## src/rtl/rom_arb_pkg.sv

```systemverilog
// -----------------------------------------------------------------------------
// rom_arb_pkg
// Types and constants shared by the instruction-ROM arbiter files.
//   arb_state_e   : arbiter FSM states (idle / access in flight)
//   arb_owner_e   : which requester owns the in-flight ROM access
//   ROM_LAT_MAX   : largest supported ROM read latency
//   LAT_CNT_W     : width of the latency counter (holds 0..ROM_LAT_MAX)
//   STARVE_CNT_W  : width of the fairness starvation counter (holds 0..15)
// -----------------------------------------------------------------------------
package rom_arb_pkg;

    typedef enum logic [0:0] {
        ARB_IDLE = 1'b0,
        ARB_BUSY = 1'b1
    } arb_state_e;

    typedef enum logic {
        OWN_IF = 1'b0,
        OWN_LS = 1'b1
    } arb_owner_e;

    localparam int ROM_LAT_MAX  = 15;
    localparam int LAT_CNT_W    = $clog2(ROM_LAT_MAX + 1);
    localparam int STARVE_CNT_W = 4;

endpackage

```

## src/rtl/rom_arb_if.sv

```systemverilog
// -----------------------------------------------------------------------------
// rom_arb_if
// Bundle of every handshake and bus signal around the ROM arbiter.
//   if_req/if_addr   -> arbiter : fetch read request and word address
//   if_gnt           <- arbiter : fetch request accepted this cycle
//   if_rvalid/rdata  <- arbiter : one-cycle pulse with the instruction word
//   ls_*             : the same set for the load/store requester
//   rom_addr         <- arbiter : registered ROM read address
//   rom_data         -> arbiter : ROM read data
// Modports:
//   slave  : the arbiter's view
//   master : the environment's view (both requesters plus the ROM macro)
// -----------------------------------------------------------------------------
interface rom_arb_if #(
    parameter int ADDR_W = 32,
    parameter int DATA_W = 32
);

    logic              if_req;
    logic [ADDR_W-1:0] if_addr;
    logic              if_gnt;
    logic              if_rvalid;
    logic [DATA_W-1:0] if_rdata;

    logic              ls_req;
    logic [ADDR_W-1:0] ls_addr;
    logic              ls_gnt;
    logic              ls_rvalid;
    logic [DATA_W-1:0] ls_rdata;

    logic [ADDR_W-1:0] rom_addr;
    logic [DATA_W-1:0] rom_data;

    modport slave (
        input  if_req, if_addr, ls_req, ls_addr, rom_data,
        output if_gnt, if_rvalid, if_rdata,
        output ls_gnt, ls_rvalid, ls_rdata,
        output rom_addr
    );

    modport master (
        output if_req, if_addr, ls_req, ls_addr, rom_data,
        input  if_gnt, if_rvalid, if_rdata,
        input  ls_gnt, ls_rvalid, ls_rdata,
        input  rom_addr
    );

endinterface

```

## src/rtl/rom_arb_starve_ctr.sv

```systemverilog
// -----------------------------------------------------------------------------
// rom_arb_starve_ctr
// Fairness counter for the ROM arbiter: counts consecutive LS grants made
// while fetch is waiting, and forces the next idle grant to fetch once the
// count reaches STARVE_MAX. Only instantiated when ROM_ARB_FAIRNESS_EN is
// defined.
// Ports:
//   clk       in  : clock
//   rst       in  : synchronous active-high reset
//   if_req    in  : fetch request level at the time of a grant
//   grant_if  in  : fetch granted this cycle
//   grant_ls  in  : load/store granted this cycle
//   force_if  out : next idle grant must go to fetch if it is requesting
// -----------------------------------------------------------------------------
module rom_arb_starve_ctr
    import rom_arb_pkg::*;
#(
    parameter int STARVE_MAX = 4
) (
    input  logic clk,
    input  logic rst,
    input  logic if_req,
    input  logic grant_if,
    input  logic grant_ls,
    output logic force_if
);

    localparam logic [STARVE_CNT_W-1:0] STARVE_LIM = STARVE_CNT_W'(STARVE_MAX);

    logic [STARVE_CNT_W-1:0] starve_cnt;

    // The counter never passes STARVE_LIM: at the limit the next grant is
    // either to fetch or made with fetch idle, and both clear it.
    // NOTE: sequential state uses non-blocking (<=) so every flop samples
    // pre-edge values, independent of block ordering.
    always_ff @(posedge clk) begin
        if (rst) begin
            starve_cnt <= '0;
        end else if (grant_if) begin
            starve_cnt <= '0;
        end else if (grant_ls) begin
            starve_cnt <= if_req ? starve_cnt + 1'b1 : '0;
        end
    end

    assign force_if = (starve_cnt == STARVE_LIM);

endmodule

```

## src/rtl/rom_arbiter.sv

```systemverilog
// -----------------------------------------------------------------------------
// rom_arbiter
// Shares the single instruction-ROM read port between fetch (IF) and
// load/store (LS). One access at a time: a combinational grant in IDLE,
// the address held on rom_addr for ROM_LAT cycles, then the ROM word is
// returned to the owner with a one-cycle rvalid pulse. LS has priority.
// Build option:
//   ROM_ARB_FAIRNESS_EN : when defined, after STARVE_MAX consecutive LS
//                         grants with IF waiting, the next grant goes to IF.
// Ports:
//   clk  in : clock, all state on posedge
//   rst  in : synchronous active-high reset (aborts any in-flight access)
//   bus     : rom_arb_if.slave - both requester handshakes and the ROM port
// -----------------------------------------------------------------------------
module rom_arbiter
    import rom_arb_pkg::*;
#(
    parameter int ADDR_W     = 32,
    parameter int DATA_W     = 32,
    parameter int ROM_LAT    = 1,
    parameter int STARVE_MAX = 4
) (
    input  logic     clk,
    input  logic     rst,
    rom_arb_if.slave bus
);

    localparam logic [0:0] S_IDLE = ARB_IDLE;
    localparam logic [0:0] S_BUSY = ARB_BUSY;

    localparam logic [LAT_CNT_W-1:0] LAT_LOAD = LAT_CNT_W'(ROM_LAT - 1);

    logic [0:0]           state;
    logic [LAT_CNT_W-1:0] lat_cnt;
    arb_owner_e           owner;
    logic [ADDR_W-1:0]    rom_addr_q;
    logic                 if_rvalid_q;
    logic [DATA_W-1:0]    if_rdata_q;
    logic                 ls_rvalid_q;
    logic [DATA_W-1:0]    ls_rdata_q;

    logic grant_if;
    logic grant_ls;
    logic force_if;

`ifdef ROM_ARB_FAIRNESS_EN
    rom_arb_starve_ctr #(
        .STARVE_MAX (STARVE_MAX)
    ) u_starve_ctr (
        .clk      (clk),
        .rst      (rst),
        .if_req   (bus.if_req),
        .grant_if (grant_if),
        .grant_ls (grant_ls),
        .force_if (force_if)
    );
`else
    assign force_if = 1'b0;
`endif

    // Grants are gated by rst so both gnt outputs read 0 while in reset.
    // NOTE: every signal assigned in always_comb gets a default first;
    // otherwise a path that skips the assignment infers a latch.
    always_comb begin
        grant_if = 1'b0;
        grant_ls = 1'b0;
        if (state == S_IDLE && !rst) begin
            if (bus.ls_req && !(force_if && bus.if_req)) begin
                grant_ls = 1'b1;
            end else if (bus.if_req) begin
                grant_if = 1'b1;
            end
        end
    end

    always_ff @(posedge clk) begin
        if (rst) begin
            state       <= S_IDLE;
            lat_cnt     <= '0;
            owner       <= OWN_IF;
            rom_addr_q  <= '0;
            if_rvalid_q <= 1'b0;
            if_rdata_q  <= '0;
            ls_rvalid_q <= 1'b0;
            ls_rdata_q  <= '0;
        end else begin
            // rvalid is a pulse: cleared every cycle unless set below.
            if_rvalid_q <= 1'b0;
            ls_rvalid_q <= 1'b0;
            if (state == S_IDLE) begin
                if (grant_ls || grant_if) begin
                    rom_addr_q <= grant_ls ? bus.ls_addr : bus.if_addr;
                    owner      <= grant_ls ? OWN_LS : OWN_IF;
                    lat_cnt    <= LAT_LOAD;
                    state      <= S_BUSY;
                end
            end else begin
                if (lat_cnt == '0) begin
                    if (owner == OWN_LS) begin
                        ls_rdata_q  <= bus.rom_data;
                        ls_rvalid_q <= 1'b1;
                    end else begin
                        if_rdata_q  <= bus.rom_data;
                        if_rvalid_q <= 1'b1;
                    end
                    state <= S_IDLE;
                end else begin
                    lat_cnt <= lat_cnt - 1'b1;
                end
            end
        end
    end

    assign bus.if_gnt    = grant_if;
    assign bus.ls_gnt    = grant_ls;
    assign bus.if_rvalid = if_rvalid_q;
    assign bus.if_rdata  = if_rdata_q;
    assign bus.ls_rvalid = ls_rvalid_q;
    assign bus.ls_rdata  = ls_rdata_q;
    assign bus.rom_addr  = rom_addr_q;

endmodule
```

## src/flat_wrapper.sv

```systemverilog
// flat-port wrapper written by rule: the top's interface ports become plain ports
module rom_arbiter_flat import rom_arb_pkg::*;
#(
    parameter int ADDR_W     = 32,
    parameter int DATA_W     = 32,
    parameter int ROM_LAT    = 1,
    parameter int STARVE_MAX = 4
)
  (clk, rst, bus_if_req, bus_if_addr, bus_ls_req, bus_ls_addr, bus_rom_data, bus_if_gnt, bus_if_rvalid, bus_if_rdata, bus_ls_gnt, bus_ls_rvalid, bus_ls_rdata, bus_rom_addr);
  rom_arb_if #(.ADDR_W(ADDR_W), .DATA_W(DATA_W)) bus_i ();
  input  logic clk;
  input  logic rst;
  input wire logic [$bits(bus_i.if_req)-1:0] bus_if_req;
  input wire logic [$bits(bus_i.if_addr)-1:0] bus_if_addr;
  input wire logic [$bits(bus_i.ls_req)-1:0] bus_ls_req;
  input wire logic [$bits(bus_i.ls_addr)-1:0] bus_ls_addr;
  input wire logic [$bits(bus_i.rom_data)-1:0] bus_rom_data;
  output wire logic [$bits(bus_i.if_gnt)-1:0] bus_if_gnt;
  output wire logic [$bits(bus_i.if_rvalid)-1:0] bus_if_rvalid;
  output wire logic [$bits(bus_i.if_rdata)-1:0] bus_if_rdata;
  output wire logic [$bits(bus_i.ls_gnt)-1:0] bus_ls_gnt;
  output wire logic [$bits(bus_i.ls_rvalid)-1:0] bus_ls_rvalid;
  output wire logic [$bits(bus_i.ls_rdata)-1:0] bus_ls_rdata;
  output wire logic [$bits(bus_i.rom_addr)-1:0] bus_rom_addr;
  assign bus_i.if_req = bus_if_req;
  assign bus_i.if_addr = bus_if_addr;
  assign bus_i.ls_req = bus_ls_req;
  assign bus_i.ls_addr = bus_ls_addr;
  assign bus_i.rom_data = bus_rom_data;
  assign bus_if_gnt = bus_i.if_gnt;
  assign bus_if_rvalid = bus_i.if_rvalid;
  assign bus_if_rdata = bus_i.if_rdata;
  assign bus_ls_gnt = bus_i.ls_gnt;
  assign bus_ls_rvalid = bus_i.ls_rvalid;
  assign bus_ls_rdata = bus_i.ls_rdata;
  assign bus_rom_addr = bus_i.rom_addr;
  rom_arbiter #(.ADDR_W(ADDR_W), .DATA_W(DATA_W), .ROM_LAT(ROM_LAT), .STARVE_MAX(STARVE_MAX)) u_core (.clk(clk), .rst(rst), .bus(bus_i));
endmodule
```

## config.mk

```make
export PLATFORM = asap7
export DESIGN_NAME = rom_arbiter_flat
export DESIGN_NICKNAME = d
export VERILOG_FILES = /design/src/rtl/rom_arb_pkg.sv /design/src/rtl/rom_arb_if.sv /design/src/rtl/rom_arb_starve_ctr.sv /design/src/rtl/rom_arbiter.sv /design/src/flat_wrapper.sv
export SDC_FILE = /design/constraint.sdc
export NUM_CORES = 1
export LEC_CHECK = 0
export ABC_CLOCK_PERIOD_IN_PS = 180
export BUFFER_PORTS_ARGS = -buffer_cell BUFx2_ASAP7_75t_R
export CORE_MARGIN = 2
export CORE_UTILIZATION = 40
export CORNER = BC
export DETAILED_ROUTE_END_ITERATION = 12
export GPL_ROUTABILITY_DRIVEN = 0
export PLACE_DENSITY = 0.72
export SETUP_SLACK_MARGIN = 2.0
export SYNTH_ARGS = -nofsm -noshare
export SYNTH_HDL_FRONTEND = slang
export SYNTH_SLANG_ARGS = --single-unit
```

## constraint.sdc

```tcl
# times in ps, capacitances in fF
create_clock -name clk -period 180 [get_ports clk]
set_input_delay 18 -clock clk [delete_from_list [all_inputs] [get_ports clk]]
set_output_delay 18 -clock clk [all_outputs]
set_load 0.5 [all_outputs]
```

-- Word level (Yosys, flattened, before mapping)
Index checks and enable logic that the tools add are counted.
- register bits after elaboration: 104
- input bits: 100
- output and inout bits: 100
- logic and storage cells: 38
- $add $sub $neg: 1
- equality and inequality tests: 1
- muxes and demuxes: 15
- bitwise logic cells: 3
- reductions and logical operators: 10
- operators by type and width (cell ; count):
    $mux W32 ; 1
    $mux W4 ; 3
    $mux W1 ; 11
    $reduce_and A3 Y1 ; 2
    $logic_not A4 Y1 ; 1
    $reduce_and A2 Y1 ; 2
    $sub A4 B1 Y4 const B ; 1
    $not A1 Y1 ; 3
    $reduce_or A3 Y1 ; 1
    $ne A2 B2 Y1 const B ; 1
    $reduce_bool A2 Y1 ; 1
    $logic_and A1 B1 Y1 ; 1
    $logic_not A1 Y1 ; 1
    $logic_or A1 B1 Y1 ; 1

-- Longest topological paths before layout
- depth in word-level cells: 6
- gate-level depth with buffers: 6
- depth with buffers taken out: 3

-- Worst setup path after synthesis
OpenSTA, ideal clock, no wires.
- path type: register to register
- start point: reg u_core.lat_cnt[0]
- end point: reg u_core.if_rdata_q[30], in the netlist u_core.bus.if_rdata[30]
- setup time: 15.0 ps
- data arrival time: 149.6 ps
- required time: 165.0 ps
- setup slack: 15.4 ps
- cell stages (with the launch flop): 5
- path buffers: 1
- clock period less this slack: 164.6 ps
- cell sequence: DFFHQNx1 -> AND4x2 -> BUFx3 -> AND5x1 -> AO21x2
- longest elaborated chain between the ends: 2
- RTL lines (what ; RTL line ; text):
    start, declared ; rom_arbiter.sv:34 ; logic [LAT_CNT_W-1:0] lat_cnt;
    start signal, assigned ; rom_arbiter.sv:108 ; lat_cnt <= lat_cnt - 1'b1;
    $logic_not A4 Y1 ; rom_arbiter.sv:98 ; if (lat_cnt == '0) begin
    $reduce_and A3 Y1 (no source line) ; - ;
    end signal, assigned ; rom_arbiter.sv:103 ; if_rdata_q <= bus.rom_data;
    end, declared ; rom_arbiter.sv:38 ; logic [DATA_W-1:0] if_rdata_q;
No other way between the ends.
A chain may end at the register's enable or synchronous reset.

-- Final worst setup path
- start point: reg u_core.state
- end point: reg u_core.rom_addr_q[5], in the netlist u_core.bus.rom_addr[5]
- longest elaborated chain between the ends: 5
- elaborated cells on any way between the ends: 7
- those cells by class: 3 x mux; 1 x bitwise; 3 x reduce/logical
- RTL lines (what ; RTL line ; text):
    start, declared ; rom_arbiter.sv:33 ; logic [0:0] state;
    start signal, assigned ; rom_arbiter.sv:78 ; state <= S_IDLE;
    start signal, assigned ; rom_arbiter.sv:95 ; state <= S_BUSY;
    start signal, assigned ; rom_arbiter.sv:106 ; state <= S_IDLE;
    $not A1 Y1 * ; rom_arbiter.sv:67 ; if (state == S_IDLE && !rst) begin
    $logic_and A1 B1 Y1 ; rom_arbiter.sv:67 ;
    $mux W1 ; rom_arbiter.sv:67 ;
    $logic_or A1 B1 Y1 ; rom_arbiter.sv:91 ; if (grant_ls || grant_if) begin
    $reduce_and A2 Y1 (no source line) ; - ;
    end signal, assigned ; rom_arbiter.sv:92 ; rom_addr_q <= grant_ls ? bus.ls_addr : bus.if_addr;
    end, declared ; rom_arbiter.sv:36 ; logic [ADDR_W-1:0] rom_addr_q;
Every way passes the cells marked *; elsewhere a longest branch is shown, timed or not.

==> reports/qor.txt <==
outcome: finished, final reports clean
die outline area: 345 sq um
maximum fanout along the worst path: 14
dpl ws: 16.4 ps
share of the clock period used by the worst path after layout: 0.991
number of hold violations in the final report: 0
Total Routing Usage GR: 0.0797
master cell of the clock root buffer: BUFx4_ASAP7_75t_R
vias in the first global route: 6669
count of final max-slew check failures: 0
post-synthesis average cell area: 0.134 sq um
critical path endpoint category: register
top-level port count: 200
Detail Route Antenna Nets: 0
arrival time reported for the critical path endpoint: 217 ps
clock slew seen by the registers of the worst setup and hold paths: 25 ps
Async S/R FF share, synth: 0
DP HPWL: 1.61 mm
Synth Flop Type: DFFHQNx1_ASAP7_75t_R
Crit path required time: 219 ps
clock skew after layout: 3.38 ps
shortest period the worst path allows: 178 ps
FF+latch count, synth: 104
net count after synthesis: 733
Starting Density: 0.410
most instantiated cells after synthesis: 137 x INVx1_ASAP7_75t_R, 104 x DFFHQNx1_ASAP7_75t_R, 67 x NOR2x1_ASAP7_75t_R
number of detailed-routing iterations run before antenna repair: 4
Slew headroom: 0.729
clock tree from TritonCTS: done
num rows: 53
Yosys warning count: 1
routed wire length: 2.35 mm
overall overflow remaining after global route: 0
Cell Pwr Density: 18100 nW/um^2
CP delay by family, top: buffers and inverters
RSZ-0062 raised after global routing: yes
Starting DRT DRC Count: 116
Worst-Margin Slew: 86.6 ps
residual DRC count: 0
maximum clock frequency: 5600 MHz
via count normalized by instance count: 6.73
share of final-layout standard cells stronger than drive strength 1: 0.470
top cells by area in the synthesized netlist: DFFHQNx1_ASAP7_75t_R 36%, AOI221x1_ASAP7_75t_R 15%, AO31x2_ASAP7_75t_R 8.8%
Static Leak: 63.6 nW
die height: 18.6 um
master of the slowest instance on the critical path: DFFHQNx2_ASAP7_75t_R
final net count: 1024
count of filler cells inserted in the layout: 985
CORE AREA: 207 sq um
top cell type's share of synthesized area: 0.357
startpoint types: register
total standard cell area after synthesis: 85.0 sq um
sequential cell area: 30.4 sq um
global-route wire length before repair: 3.54 mm
antenna diode count: 0
most instantiated library cell after synthesis: INVx1_ASAP7_75t_R
final setup violation count: 0
maximum number of pins on one net before global-route repair: 52
Wirelength per Cell: 2.27 um
cell-by-cell trace of the critical path: BUFx3 > BUFx3 > INVx2 > OR3x2 > BUFx10 > AOI221x1
count of different cell masters after synthesis: 26
Syn Inst Count: 633
area of combinational cells with multiple inputs: 42.4 sq um
area leader, netlist: DFFHQNx1_ASAP7_75t_R
layout overhead on the synthesized area: 33.1%
Clock Path Buffers: 2
Crit path buffers/inverters: 4
peak supply drop: 5.14 mV
M4 wirelength from detailed routing: 188 um
class of the most critical setup path: register to register
max-cap violation count: 0
final total power: 0.00204 W
number of levels the H-tree was split into: 3
die boundary width: 18.6 um
CP peak stage delay: 51 ps
clock buffers created by TritonCTS: 9
Via Count: 6968
DRT M2 WL: 832 um
clock latency at the later pin of the worst-skew pair: 51 ps
share of synthesized area occupied by flip-flops and latches: 0.357
amount of wire on M3 after detailed routing: 1.11 mm
count of buffers from port buffering: 199
post-route worst setup slack: 1.55 ps
number of sinks handled by clock tree synthesis: 104
Min-Delay Path Class: input port to register
most prevalent standard cell on the critical path: BUFx3_ASAP7_75t_R
registers in the layout, indices dropped and copies added, names as in the netlist:
register	count
u_core.bus.if_rvalid	1
u_core.lat_cnt	4
u_core.bus.ls_rdata	32
u_core.bus.if_rdata	32
u_core.bus.ls_rvalid	1
u_core.owner	1
u_core.state	1
u_core.bus.rom_addr	32
cells in the final DEF (no fill, tap or decap), types with 3 or more instances in the layout:
master,count
BUFx6f_ASAP7_75t_R,15
CKINVDCx8_ASAP7_75t_R,3
NAND2x1_ASAP7_75t_R,36
AND4x1_ASAP7_75t_R,35
AOI221x1_ASAP7_75t_R,64
BUFx3_ASAP7_75t_R,29
BUFx2_ASAP7_75t_R,301
DFFHQNx1_ASAP7_75t_R,102
BUFx4_ASAP7_75t_R,9
AO31x2_ASAP7_75t_R,32
AND5x1_ASAP7_75t_R,33
OR4x1_ASAP7_75t_R,6
AO21x1_ASAP7_75t_R,5
AO21x2_ASAP7_75t_R,28
INVx1_ASAP7_75t_R,137
NOR2x1_ASAP7_75t_R,67
per-stage QoR:
step                       util  hold WS (ps)  cell area, sq um  TNS, ps  cells
after floorplan               -          24.2              85.0        0    633
after global placement    0.487          38.4               101        0    906
after detailed placement  0.487          38.5               101        0    906
after CTS                 0.543         0.200               112        0   1029
after global routing      0.546         0.197               113    -40.9   1035
final                     0.546          2.74               113        0   1035
worst paths after layout:
| check | from | endpoint | slack, ps | cells past startpoint |
|---|---|---|---|---|
| setup / recovery | u_core.state$_SDFF_PP0_ | u_core.bus.rom_addr[5]$_SDFFE_PP0P_ | 2 | 6 |
| hold / removal | bus_rom_data[31] | u_core.bus.if_rdata[31]$_SDFFE_PP0P_ | 3 | 4 |
| setup reg to reg | u_core.state$_SDFF_PP0_ | u_core.bus.rom_addr[5]$_SDFFE_PP0P_ | 2 | 6 |
| hold reg to reg | u_core.bus.ls_rdata[3]$_SDFFE_PP0P_ | u_core.bus.ls_rdata[3]$_SDFFE_PP0P_ | 43 | 1 |
routing by layer:
layer  GRT usage  part of all wire
M4        0.0227             0.080
M3         0.157              0.47
M7             0                 0
M2         0.164              0.35
M6             0                 0
M5        0.0463             0.093
worst reg2reg max path, stage by stage (launching register included):
cell	delay, ps
DFFHQNx2_ASAP7_75t_R	51
BUFx3_ASAP7_75t_R	19
BUFx3_ASAP7_75t_R	16
INVx2_ASAP7_75t_R	10
OR3x2_ASAP7_75t_R	29
BUFx10_ASAP7_75t_R	23
AOI221x1_ASAP7_75t_R	18
power by group:
group | total (W) | internal, W | leakage (nW) | switching, W
sequential | 0.000963 | 0.000928 | 17.1 | 0.0000343
clock | 0.000613 | 0.000239 | 1.90 | 0.000374
combinational | 0.000466 | 0.000237 | 44.7 | 0.000229
total | 0.00204 | 0.00140 | 63.6 | 0.000638
what timing repair did:
| action | CTS | global route |
|---|---|---|
| pin swaps | 0 | 1 |
| setup buffers | 4 | 1 |
| gates resized for setup | 1 | 8 |
| endpoints found under the setup margin | 2 | 77 |
| cloned | 2 | 1 |
| hold endpoints to repair | 97 | 4 |
| hold buffers | 101 | 4 |
cell families (layout without fill, tap and decap cells):
| logic type | after synthesis | count (layout) | synth area share |
|---|---|---|---|
| compound gates | 131 | 131 | 0.283 |
| buf+inv | 209 | 505 | 0.145 |
| flops | 104 | 104 | 0.357 |
| simple gates | 189 | 189 | 0.215 |
area by class of cell:
type,count,share of cell area
multi-input cells,320,0.375
flip-flops and latches,104,0.268
repair buffers,350,0.248
inverters,139,0.0540
well taps,106,0.0273
clock inverters,6,0.0153
clock buffers,10,0.0120
(Power assumes the default switching activity.)
